--- src/rtl/cpu_pkg.sv ---
// Shared fetch-side types and constants for the 5-stage datapath.
package cpu_pkg;

  localparam logic [31:0] RESET_PC   = 32'h0000_0000;
  localparam logic [31:0] HALT_WORD  = 32'hFC00_0000;
  localparam int unsigned WORD_BYTES = 4;

  typedef enum logic [1:0] {
    BOOT,
    RUN,
    HALT
  } fetch_state_t;

  typedef struct packed {
    logic [31:0] instr;
    logic [31:0] pcPlus4;
    logic        valid;
  } ifid_t;

endpackage

--- src/rtl/next_pc_select.sv ---
// Next-PC priority mux (branch > jump > stall > PC+4) with target alignment and fault detect.
module next_pc_select
  import cpu_pkg::*;
#(
  parameter int unsigned IMEM_WORDS = 1024
) (
  input  logic [31:0] pc_i,
  input  logic        stall_i,
  input  logic        branch_taken_i,
  input  logic [31:0] branch_target_i,
  input  logic        jump_taken_i,
  input  logic [31:0] jump_target_i,
  output logic [31:0] next_pc_o,
  output logic [31:0] pc_plus4_o,
  output logic        redirect_o,
  output logic        fault_o
);

  localparam logic [32:0] ImemBytes = 33'(IMEM_WORDS) << 2;

  logic [31:0] target;
  logic        out_of_range;

  always_comb begin
    target     = '0;
    redirect_o = 1'b0;
    pc_plus4_o = pc_i + 32'(WORD_BYTES);
    next_pc_o  = pc_plus4_o;
    if (branch_taken_i) begin
      target     = branch_target_i;
      redirect_o = 1'b1;
    end else if (jump_taken_i) begin
      target     = jump_target_i;
      redirect_o = 1'b1;
    end
    if (redirect_o) begin
      next_pc_o = {target[31:2], 2'b00};
    end else if (stall_i) begin
      next_pc_o = pc_i;
    end
  end

  assign out_of_range = {1'b0, pc_i} >= ImemBytes;
  assign fault_o      = out_of_range | (redirect_o & (target[1:0] != 2'b00));

endmodule

--- src/rtl/instruction_fetch_unit.sv ---
// Fetch stage: PC register, BOOT/RUN/HALT control and the IF/ID pipeline register.
module instruction_fetch_unit #(
  parameter logic [31:0] RESET_PC   = cpu_pkg::RESET_PC,
  parameter int unsigned IMEM_WORDS = 1024,
  parameter logic [31:0] HALT_WORD  = cpu_pkg::HALT_WORD
) (
  input  logic        Clk,
  input  logic        Reset,
  input  logic        stall,
  input  logic        branchTaken,
  input  logic [31:0] branchTarget,
  input  logic        jumpTaken,
  input  logic [31:0] jumpTarget,
  output logic [31:0] programCounterOut,
  input  logic [31:0] instructionIn,
  output logic [31:0] ifidInstruction,
  output logic [31:0] ifidPCPlus4,
  output logic        ifidValid,
  output logic        halted,
  output logic        fetchFault
);
  import cpu_pkg::*;

  fetch_state_t state_d, state_q;
  ifid_t        ifid_d, ifid_q;
  logic [31:0]  pc_d, pc_q;
  logic         fault_d, fault_q;

  logic [31:0] sel_next_pc;
  logic [31:0] sel_pc_plus4;
  logic        sel_redirect;
  logic        sel_fault;

  next_pc_select #(
    .IMEM_WORDS(IMEM_WORDS)
  ) u_next_pc_select (
    .pc_i           (pc_q),
    .stall_i        (stall),
    .branch_taken_i (branchTaken),
    .branch_target_i(branchTarget),
    .jump_taken_i   (jumpTaken),
    .jump_target_i  (jumpTarget),
    .next_pc_o      (sel_next_pc),
    .pc_plus4_o     (sel_pc_plus4),
    .redirect_o     (sel_redirect),
    .fault_o        (sel_fault)
  );

  always_comb begin
    state_d = state_q;
    ifid_d  = ifid_q;
    pc_d    = pc_q;
    fault_d = fault_q | sel_fault;
    // A redirect is older than anything in fetch, so it wins in every state and over stall.
    if (sel_redirect) begin
      pc_d    = sel_next_pc;
      ifid_d  = '0;
      state_d = RUN;
    end else begin
      case (state_q)
        BOOT: begin
          ifid_d  = '0;
          state_d = RUN;
        end
        RUN: begin
          if (!stall) begin
            ifid_d = '{instr: instructionIn, pcPlus4: sel_pc_plus4, valid: 1'b1};
            if (instructionIn == HALT_WORD) begin
              state_d = HALT;
            end else begin
              pc_d = sel_next_pc;
            end
          end
        end
        HALT: begin
          ifid_d = '0;
        end
        default: begin
          state_d = BOOT;
          ifid_d  = '0;
        end
      endcase
    end
  end

  always_ff @(posedge Clk or negedge Reset) begin
    if (!Reset) begin
      state_q <= BOOT;
      ifid_q  <= '0;
      pc_q    <= RESET_PC;
      fault_q <= 1'b0;
    end else begin
      state_q <= state_d;
      ifid_q  <= ifid_d;
      pc_q    <= pc_d;
      fault_q <= fault_d;
    end
  end

  assign programCounterOut = pc_q;
  assign ifidInstruction   = ifid_q.instr;
  assign ifidPCPlus4       = ifid_q.pcPlus4;
  assign ifidValid         = ifid_q.valid;
  assign halted            = (state_q == HALT);
  assign fetchFault        = fault_q;

endmodule

--- config.mk ---
export PLATFORM = ihp-sg13g2
export DESIGN_NAME = instruction_fetch_unit
export DESIGN_NICKNAME = d
export VERILOG_FILES = /design/src/rtl/cpu_pkg.sv /design/src/rtl/next_pc_select.sv /design/src/rtl/instruction_fetch_unit.sv
export SDC_FILE = /design/constraint.sdc
export NUM_CORES = 1
export LEC_CHECK = 0
export ABC_AREA = 1
export ABC_CLOCK_PERIOD_IN_PS = 2500
export BUFFER_PORTS_ARGS = -buffer_cell sg13g2_buf_4
export CAP_MARGIN = 20
export CORE_UTILIZATION = 25
export DETAILED_ROUTE_END_ITERATION = 12
export GPL_TIMING_DRIVEN = 0
export REMOVE_ABC_BUFFERS = 1
export SYNTH_ARGS = -nofsm -noshare
export SYNTH_HDL_FRONTEND = slang
export SYNTH_SLANG_ARGS = --single-unit
--- constraint.sdc ---
create_clock -name Clk -period 2.5 [get_ports Clk]
set_clock_uncertainty 0.05 [all_clocks]
set_input_delay 0.5 -clock Clk [delete_from_list [all_inputs] [get_ports Clk]]
set_output_delay 0.5 -clock Clk [all_outputs]
set_load 0.03 [all_outputs]
### Word level (Yosys, flattened, before mapping)

Index checks and enable logic that the tools add are counted.

* bits of input ports: 101
* flip-flop bits (word level): 100
* word-level logic and storage cells: 40

* equality and inequality tests: 8
* order comparisons: 1
* reductions and logical operators: 5
* $add $sub $neg: 1
* bitwise gates (word level): 3
* multiplexer cells: 16

Operators by type and width (number)
* two-way mux 32 bit: 7
* two-way mux 65 bit: 3
* adder 32 x 3 -> 32 bit (second input constant): 1
* == test 32 bit (second input constant): 1
* greater-or-equal comparator 32 x 13 -> 1 bit (second input constant): 1
* two-way mux 2 bit: 3
* inequality test 2 x 1 -> 1 bit (second input constant): 3
* inequality test 3 x 2 -> 1 bit (second input constant): 2
* case mux 2 bit (3 select lines): 1
* AND reduction 3 bit: 2
* nonzero test 2 bit: 2
* == test 2 x 1 -> 1 bit (second input constant): 1
* == test 2 bit (second input constant): 1
* zero test 2 bit: 1
* two-way mux 1 bit: 2
* OR 1 bit: 2
* bitwise AND 1 bit: 1

### Depth between registers and ports, before layout

Gate-level depths: netlist of the first run.

* word-level depth: 7
* depth in mapped cells: 16

### Hierarchy

From an unflattened synthesis of the first run, not the netlist that was laid out.

* cells, all modules: 755
* area total of the unflattened synthesis: 10677.4 µm²

Modules (own cells, without submodules)
* instruction_fetch_unit: seq. area each 4898.9 µm², times used 1, cells an instance 470, area each 8197.5 µm²
* next_pc_select: seq. area each 0.0 µm², times used 1, cells an instance 285, area each 2480.0 µm²

### Worst setup path after synthesis of the first run

OpenSTA, ideal clock, no wires.

* path type: flip-flop to flip-flop
* start point: reg pc_q[3] (netlist: programCounterOut[3])
* end point: reg pc_q[31] (netlist: programCounterOut[31])
* buffers on the path: 0
* clock period less this slack: 2.449 ns
* library setup time: 0.122 ns
* data required time: 2.328 ns
* data arrival time: 2.277 ns
* slack: 0.051 ns
* stages on the path, launching flop included: 17
* cell sequence: dfrbpq_1 nand2_2 nor3_2 nand4_1 nor3_2 nand4_1 nor3_2 nand4_1 nor3_2 nand3_1 nor3_2 nand3_1 nor3_2 nand2_2 nand2_2 nand3_1 a21oi_2

* word-level cells in the longest chain between the ends: 6

Ends and longest elaborated chain
* from (decl): line instruction_fetch_unit.sv:26 `logic [31:0] pc_d, pc_q;`
* from (signal assigned): line instruction_fetch_unit.sv:95 `pc_q <= pc_d;`
* adder 32 x 3 -> 32 bit *: line next_pc_select.sv:27 `pc_plus4_o = pc_i + 32'(WORD_BYTES);`
* two-way mux 32 bit *: line next_pc_select.sv:36 `if (redirect_o) begin`
* two-way mux 32 bit: line instruction_fetch_unit.sv:68 `if (instructionIn == HALT_WORD) begin`
* two-way mux 32 bit: line instruction_fetch_unit.sv:66 `if (!stall) begin`
* two-way mux 32 bit: line instruction_fetch_unit.sv:60 `case (state_q)`
* two-way mux 32 bit *: line instruction_fetch_unit.sv:55 `if (sel_redirect) begin`

Mark *: on every way between the ends. The rest lies on a longest branch, timed or not. The select of a mux whose other input is x is not followed.
A chain may end at the register's enable or synchronous reset.

### Final worst setup path of the first run

* start point: reg pc_q[3] (netlist: programCounterOut[3])
* end point: reg pc_q[27] (netlist: programCounterOut[27])

The elaborated chain is that of the path after synthesis.

==> results.json, run 1 <==
{
  "cts_tree": "done",
  "grt_max_degree": 17,
  "drv_fanout": 1,
  "clk_latency_ps": 300,
  "detail_route.first_pass.iterations": 4,
  "port-buffer-count": 195,
  "track_usage_pct": 7.32,
  "dp_cells": 778,
  "gr-total-overflow": 0,
  "synthFlopType": "dfrbpq_1",
  "clock_path_buffers": 2,
  "p_leak_nw": 1400,
  "wl_metal4_um": 213,
  "top_layer_used": "Metal5",
  "rsz0062_at_grt": "true",
  "period_minus_slack_ps": 2310,
  "num_io_pins": 200,
  "dieArea_sq_um": 48200,
  "ys_ff_latch": 96,
  "cp-end-kind": "register",
  "synth_top_area_share_pct": 55.2,
  "grt_pass1_vias": 5111,
  "fill_cells": 2122,
  "drive_above_1_share_pct": 31.2,
  "coreArea_sq_um": 33400,
  "p_seq_share_pct": 52.4,
  "htreeDepth": 4,
  "final_max_slew_viol_count": 0,
  "wl_metal3_um": 13100,
  "layout.cells.non_filler": 815,
  "antenna_found_initial": 0,
  "max_stage_delay_ps": 190,
  "ir_drop_mv": 5.44,
  "final_cell_area_sq_um": 12600,
  "power-per-cell-area_nw_per_um2": 342,
  "nets": 918,
  "n_antenna_cell": 0,
  "fmax_mhz": 433,
  "syn_avg_cell_area_sq_um": 15.6,
  "path_common_cell": "nor3_2",
  "yosysSeqAreaShare_pct": 55.2,
  "relSlewSlack_pct": 88.0,
  "clockRootBuffer": "buf_8",
  "fin_util_pct": 37.6,
  "cts_made_buffers": 17,
  "drc": 0,
  "metal2Wirelength_um": 13200,
  "pwr-share-comb_pct": 14.3,
  "path_max_fanout": 3,
  "drtIter0Drc": 179,
  "power.net_switching_w": 0.000880,
  "ys.warnings.count": 1,
  "hold_buffers": 0,
  "netlist_area_sq_um": 8520,
  "final_hold_viol_count": 0,
  "worstHoldPathType": "register to register",
  "synth_cell_type_count": 26,
  "grt_pass1_wl_um": 38900,
  "hold_ws_ps": 243,
  "netlist_instances": 548,
  "cap_violations": 0,
  "drtAntennaViolNets": 0,
  "cts_num_sinks": 96,
  "crit_buf_inv": 3,
  "fin_crit_sh_pct": 92.3,
  "yosysMostFrequentCell": "dfrbpq_1",
  "cp_top_family": "simple AND/OR/NAND/NOR gates",
  "intPower_w": 0.00342,
  "arrival_ps": 2430,
  "tapCellCount": 0,
  "start_util_pct": 25.5,
  "path_class": "register to register",
  "wirelength_um": 26500,
  "worst_slew_pin_slew_ps": 302,
  "wl_per_cell_um": 32.5,
  "place_area_sq_um": 11600,
  "failed_checks": "max-fanout violations",
  "die_w_um": 220,
  "yosys-top-cells-area": "dfrbpq_1, nand2_1, o21ai_1",
  "required_ps": 2620,
  "vias_per_cell": 5.80,
  "setup_viol": 0,
  "num_rows": 48,
  "path_clk_slew_ps": 30,
  "fin_setup_tns_ps": 0,
  "status": "finished with violations",
  "synth_common_cells": "dfrbpq_1, nand2_1, inv_1, o21ai_1, buf_1",
  "dieHeight_um": 220,
  "area_growth_pct": 47.7,
  "vias": 4729,
  "cp_cell_sequence": "nand2_2, nor3_2, nand4_1, nor3_2, nand4_1, buf_2, nor3_2, nand4_1, nor3_2, nand3_1, nor3_2, nand3_1, buf_2, buf_1, xnor2_1, nand2_1, a22oi_1",
  "synth_top_area_cell": "dfrbpq_1",
  "slowest_stage": "dfrbpq_2",
  "switching_share_pct": 20.5,
  "hpwl_um": 21700,
  "clockPowerShare_pct": 33.3,
  "gp_congestion": 0.563,
  "crit_path_start_kind": "register"
}
-- power groups by stage --
stage,clock network [W],logic [W],registers [W]
floorplan,0,0.000160,0.00236
global placement,0,0.000579,0.00227
detailed placement,0,0.000607,0.00227
CTS,0.00146,0.000619,0.00225
global route,0.00152,0.000664,0.00226
finish,0.00143,0.000615,0.00226
-- cells in the final DEF, fill, tap and decap left out, drive strengths merged --
master and n:
buf 297, nand2 97, dfrbpq 96, inv 94, o21ai 70, a22oi 28, nor2 23, a221oi 22
a21oi 20, nand3 18, nand4 10, nor3 10, nor4 7, and3 7, nand2b 5, xnor2 4
tielo 4, nor2b 1, or4 1, a21o 1
-- repair_timing --
| item | 4_1_cts | 5_1_grt |
|---|---|---|
| endpoints found under the setup margin | 83 | 67 |
| gates cloned | 0 | 0 |
| setup buffers | 25 | 4 |
| pin swaps | 12 | 16 |
| resized for setup | 18 | 14 |
-- worst register-to-register path, stage delays in order (launching register included) --
cell and delay [ps]:
dfrbpq_2 190, nand2_2 60, nor3_2 110, nand4_1 190
nor3_2 140, nand4_1 110, buf_2 110, nor3_2 90
nand4_1 170, nor3_2 110, nand3_1 120, nor3_2 130
nand3_1 140, buf_2 120, buf_1 70, xnor2_1 110
nand2_1 80, a22oi_1 70
-- state kept, by name (all words and copies together), names as in the netlist --
name,cells
ifidInstruction,32
programCounterOut,30
ifidValid,1
state_q,2
ifidPCPlus4,30
fetchFault,1
-- cell type report --
| class | instances | area, sq um | area share, % |
|---|---|---|---|
| Inverter | 94 | 530 | 4.21 |
| Timing Repair Buffer | 280 | 3510 | 27.9 |
| Multi-Input combinational cell | 324 | 3060 | 24.3 |
| Tie cell | 4 | 29.0 | 0.231 |
| Sequential cell | 96 | 4710 | 37.4 |
| Clock buffer | 17 | 749 | 5.95 |
-- per-layer routing --
| layer | up-vias | global-route usage, % |
|---|---|---|
| Metal3 | 38 | 12.8 |
| Metal5 | - | 0 |
| Metal1 | 2452 | - |
| Metal4 | 3 | 0 |
| Metal2 | 2236 | 16.9 |
-- kinds of logic after synthesis --
group	synth area share, %
other	0.0852
buffers and inverters	9.03
XOR/XNOR	0.681
AND/OR/NAND/NOR	17.9
flip-flops	55.2
AO/OA/AOI/OAI	17.1
-- metrics by stage --
| step | power (W) | worst slack (ps) |
|---|---|---|
| finish | 0.00430 | 191 |
| global route | 0.00444 | -117 |
| CTS | 0.00433 | -4.13 |
| detailed placement | 0.00288 | -870 |
| global placement | 0.00285 | -2710 |
| floorplan | 0.00252 | -417 |
-- path summary, 6_finish.rpt --
check                                        end  slack (ps)  depth (start not counted)                 start
max                        programCounterOut[27]         190                         17  programCounterOut[3]
min                              ifidPCPlus4[24]         240                          2       ifidPCPlus4[24]
max reg2reg                programCounterOut[27]         190                         17  programCounterOut[3]
min reg2reg                      ifidPCPlus4[24]         240                          2       ifidPCPlus4[24]
max in group asynchronous    ifidInstruction[10]        1300                          4                 Reset
min in group asynchronous             state_q[1]         680                          3                 Reset
Power figures use the tool's default switching activity.
==> inputs of run 2 (changes only) <==
- REMOVE_ABC_BUFFERS: 1 -> unset
==> run 2 against run 1 <==
Compared with the run above:
- the flow still finishes with violations (max-fanout violations)
- fmax is 5.7% lower
- global-route usage hardly changed
- sequential share of layout area grew 0.10 points
- clock-buffer cell count unchanged
- non-clock buffer count up 6
- sequential power barely moved
- utilization is 0.13 points lower
- critical path depth grew 1
- first-iteration DRC count shrank 7.3%
- largest power group unchanged
- highest routed layer is now Metal4
==> results.json, run 2 (synthesized netlist as in run 1, its figures left out) <==
{
  "drc": 0,
  "antenna_found_initial": 0,
  "cp_top_family": "simple AND/OR/NAND/NOR gates",
  "fill_cells": 2139,
  "vias": 4688,
  "port-buffer-count": 194,
  "detail_route.first_pass.iterations": 4,
  "final_cell_area_sq_um": 12500,
  "required_ps": 2610,
  "area_growth_pct": 47.2,
  "period_minus_slack_ps": 2450,
  "path_common_cell": "nor3_2",
  "failed_checks": "max-fanout violations",
  "drv_fanout": 1,
  "nets": 924,
  "grt_max_degree": 17,
  "startpoint": "programCounterOut[3]",
  "worst_slew_pin_slew_ps": 323,
  "final_max_slew_viol_count": 0,
  "layout_commonest_cell": "buf_4",
  "num_io_pins": 200,
  "max_stage_delay_ps": 200,
  "final_hold_viol_count": 0,
  "hold_ws_ps": 241,
  "fin_crit_sh_pct": 97.9,
  "seq_area_sq_um": 4710,
  "start_util_pct": 25.5,
  "worstHoldPathType": "register to register",
  "place_area_sq_um": 11700,
  "htreeDepth": 4,
  "wl_per_cell_um": 32.4,
  "holdCritStartpoint": "ifidPCPlus4[28]",
  "drtAntennaViolNets": 0,
  "hpwl_um": 22300,
  "gp_congestion": 0.550,
  "ir_drop_mv": 4.15,
  "multiInputGateArea_sq_um": 3040,
  "coreArea_sq_um": 33400,
  "p_leak_nw": 1400,
  "wl_metal3_um": 12700,
  "clockRootBuffer": "buf_8",
  "fin_setup_tns_ps": 0,
  "clk_latency_ps": 300,
  "rsz0062_at_grt": "true",
  "relSlewSlack_pct": 87.1,
  "largest_register_ffs": 32,
  "n_antenna_cell": 0,
  "die_w_um": 220,
  "num_rows": 48,
  "wl_metal4_um": 586,
  "cts_made_buffers": 17,
  "gr-total-overflow": 0,
  "clock_path_buffers": 2,
  "fmax_mhz": 408,
  "vias_per_cell": 5.71,
  "crit_path_start_kind": "register",
  "grt_pass1_wl_um": 38300,
  "wirelength_um": 26600,
  "drtIter0Drc": 166,
  "path_class": "register to register",
  "slowest_stage": "dfrbpq_2",
  "cts_tree": "done",
  "status": "finished with violations",
  "path_max_fanout": 4,
  "crit_buf_inv": 3,
  "cp_cell_sequence": "nand2_2, nor3_2, nand4_1, buf_2, nor3_2, nand4_1, buf_2, nor3_2, nand4_1, nor3_2, nand3_1, nor3_2, nand3_1, nor3_2, inv_1, nand2_2, nand3_1, a22oi_1",
  "timing.rr.start": "programCounterOut[3]",
  "path_clk_slew_ps": 30,
  "grt_pass1_vias": 4961,
  "track_usage_pct": 7.30,
  "dieHeight_um": 220,
  "dieArea_sq_um": 48200,
  "drive_above_1_share_pct": 28.1,
  "metal2Wirelength_um": 13400,
  "layout_common_cells": "buf_4, dfrbpq_1, nand2_1",
  "arrival_ps": 2560,
  "setup_viol": 0,
  "power-per-cell-area_nw_per_um2": 342,
  "cts_num_sinks": 96,
  "tapCellCount": 0,
  "cp-end-kind": "register",
  "cap_violations": 0
}
## run 2: cell type report
| class | count | share of cell area (%) |
|---|---|---|
| Tie cell | 4 | 0.231 |
| Buffer | 33 | 1.97 |
| Inverter | 94 | 4.17 |
| Timing Repair Buffer | 253 | 25.9 |
| Clock buffer | 17 | 5.97 |
| Sequential cell | 96 | 37.5 |
| Multi-Input combinational cell | 324 | 24.3 |
## run 2: worst paths after layout
check                                   endpoint  slack, ps  depth (start not counted)
setup reg to reg           programCounterOut[30]         50                         18
max in group asynchronous     ifidInstruction[0]       1050                          5
hold / removal                   ifidPCPlus4[28]        240                          2
setup / recovery           programCounterOut[30]         50                         18
min in group asynchronous              ifidValid        530                          2
hold reg to reg                  ifidPCPlus4[28]        240                          2
## run 2: where the power goes
part	total (W)	internal, W	switching, W
clock	0.00144	0.000957	0.000477
combinational	0.000607	0.000255	0.000352
sequential	0.00225	0.00220	0.0000526
## run 2: worst register-to-register path, stage by stage, from the launching register on
cell and delay, ps:
dfrbpq_2 200, nand2_2 80, nor3_2 100, nand4_1 100
buf_2 110, nor3_2 100, nand4_1 110, buf_2 110
nor3_2 90, nand4_1 170, nor3_2 150, nand3_1 160
nor3_2 160, nand3_1 160, nor3_2 150, inv_1 80
nand2_2 50, nand3_1 90, a22oi_1 90
## run 2: through the flow
step                      utilization, %  instances  setup slack [ps]  power (W)
after detailed placement            34.9        787              -384    0.00288
after global placement              34.0        745              -334    0.00286
after global routing                37.5        821              -131    0.00445
after floorplan                        -        551              50.9    0.00253
final                               37.5        821              51.9    0.00430
after CTS                           37.3        813             0.229    0.00434
## run 2: per-layer routing
layer	track usage, %	vias up	part of all wire [%]
Metal1	-	2463	-
Metal2	17.2	2145	50
Metal3	12.5	80	48
Metal4	0	0	2.2
Metal5	0	-	0
## run 2: timing repair
item                                    in CTS  in global routing
endpoints found under the setup margin      13                 12
cloned                                       0                  0
hold buffers                                 0                  0
endpoints found under the hold margin        0                  0
pin swaps                                    5                  5
setup buffers                                9                  8
resized for setup                            0                  2
==> inputs of run 3 (changes only) <==
- CELL_PAD_IN_SITES_DETAIL_PLACEMENT: unset -> 0
- CELL_PAD_IN_SITES_GLOBAL_PLACEMENT: unset -> 1
- PLACE_DENSITY_LB_ADDON: unset -> 0.1
==> run 3 against run 2 <==
Compared with the run above:
- the run still ends with max-fanout violations unresolved
- non-clock buffer count rose by 8
- critical endpoint is now programCounterOut[31]
- first-iteration DRC count rose by 19%
- highest routed layer is now Metal5
- total power barely moved
- critical path type unchanged
- largest power group unchanged
==> results.json, run 3 (synthesized netlist as in run 1, its figures left out) <==
{
  "fin_crit_sh_pct": 95.9,
  "num_rows": 48,
  "cts_tree": "done",
  "layout_common_cells": "buf_4, buf_1, nand2_1, dfrbpq_1, inv_1",
  "p_leak_nw": 1380,
  "drc": 0,
  "path_clk_slew_ps": 30,
  "p_total_w": 0.00430,
  "hold_buffers": 0,
  "slowest_stage": "dfrbpq_2",
  "vias": 4749,
  "ir_drop_mv": 3.33,
  "cp_top_family": "simple AND/OR/NAND/NOR gates",
  "grt_pass1_wl_um": 40400,
  "coreArea_sq_um": 33400,
  "crit_path_start_kind": "register",
  "n_antenna_cell": 0,
  "port-buffer-count": 194,
  "start_util_pct": 25.5,
  "fmax_mhz": 417,
  "path_common_cell": "nor3_2",
  "power-per-cell-area_nw_per_um2": 340,
  "dieHeight_um": 220,
  "arrival_ps": 2520,
  "gr-total-overflow": 0,
  "fin_util_pct": 37.8,
  "hpwl_um": 23400,
  "layout.cells.non_filler": 829,
  "failed_checks": "max-fanout violations",
  "area_growth_pct": 48.2,
  "largest_register_ffs": 32,
  "antenna_found_initial": 0,
  "tapCellCount": 0,
  "crit_buf_inv": 4,
  "fin_setup_tns_ps": 0,
  "cp_cell_sequence": "inv_2, nor3_2, nand4_1, buf_2, nor3_2, nand4_1, nor3_2, nand4_1, buf_2, nor3_2, nand3_1, nor3_2, nand3_1, buf_4, nor3_2, nand2_2, nand2_2, nand3_1, a21oi_2",
  "cts_num_sinks": 96,
  "final_hold_viol_count": 0,
  "clk_latency_ps": 300,
  "cap_violations": 0,
  "drv_fanout": 1,
  "status": "finished with violations",
  "wirelength_um": 28100,
  "layout_commonest_cell": "buf_4",
  "vias_per_cell": 5.73,
  "num_io_pins": 200,
  "gp_congestion": 0.550,
  "path_class": "register to register",
  "die_w_um": 220,
  "relSlewSlack_pct": 86.2,
  "wl_per_cell_um": 33.9,
  "drtAntennaViolNets": 0,
  "final_max_slew_viol_count": 0,
  "clock_path_buffers": 2,
  "rsz0062_at_grt": "true",
  "dp_cells": 789,
  "cp-end-kind": "register",
  "period_minus_slack_ps": 2400,
  "setup_viol": 0,
  "track_usage_pct": 7.77,
  "worstHoldPathType": "register to register",
  "detail_route.first_pass.iterations": 4,
  "required_ps": 2630,
  "clockRootBuffer": "buf_8",
  "path_max_fanout": 4,
  "drive_above_1_share_pct": 28.6,
  "grt_max_degree": 17,
  "cts_made_buffers": 17,
  "dieArea_sq_um": 48200,
  "worst_slew_pin_slew_ps": 346,
  "hold_ws_ps": 243,
  "grt_pass1_vias": 5279,
  "nets": 932,
  "drtIter0Drc": 197,
  "max_stage_delay_ps": 190,
  "htreeDepth": 4
}
## run 3: worst reg2reg max path, delay by kind of cell (launching register included)
| kind | cells | stage delay (ps) |
|---|---|---|
| flip-flops | 1 | 190 |
| buffers and inverters | 4 | 390 |
| AO/OA/AOI/OAI | 1 | 70 |
| AND/OR/NAND/NOR | 14 | 1550 |
## run 3: worst paths after layout
path / start / end / slack, ps / depth (start not counted)
worst max-delay path: programCounterOut[4] / programCounterOut[31] / 100 / 19
worst min-delay path: ifidPCPlus4[5] / ifidPCPlus4[5] / 240 / 2
worst max register to register: programCounterOut[4] / programCounterOut[31] / 100 / 19
worst min register to register: ifidPCPlus4[5] / ifidPCPlus4[5] / 240 / 2
max in group asynchronous: Reset / ifidPCPlus4[26] / 1170 / 5
min in group asynchronous: Reset / ifidValid / 670 / 3
## run 3: area by class of cell
class	instances	area, sq um
Fill cell	2178	20800
Sequential cell	96	4710
Timing Repair Buffer	261	3320
Multi-Input combinational cell	324	3050
Clock buffer	17	749
Inverter	94	523
Buffer	33	247
Tie cell	4	29.0
## run 3: what timing repair did
action / 4_1_cts / 5_1_grt
gates cloned: 0 / 0
resized for setup: 3 / 3
hold endpoints to repair: 0 / 0
setup buffers: 18 / 8
setup endpoints to repair: 16 / 14
pin swaps: 14 / 13
## run 3: layer usage
metal | track usage [%] | wire length, um
Metal2 | 17.9 | 13900
Metal3 | 13.4 | 13500
Metal4 | 0.164 | 683
Metal5 | 0 | 2
## run 3: power breakdown
part           internal, W  switching [W]
registers          0.00220      0.0000533
clock network     0.000957       0.000469
logic             0.000258       0.000354
## run 3: stage by stage
step | area (sq um) | worst slack (ps)
after floorplan | 8540 | 50.9
after global placement | 11400 | -488
after detailed placement | 11700 | -545
after CTS | 12600 | -56.5
after global routing | 12600 | -99.7
final | 12600 | 102
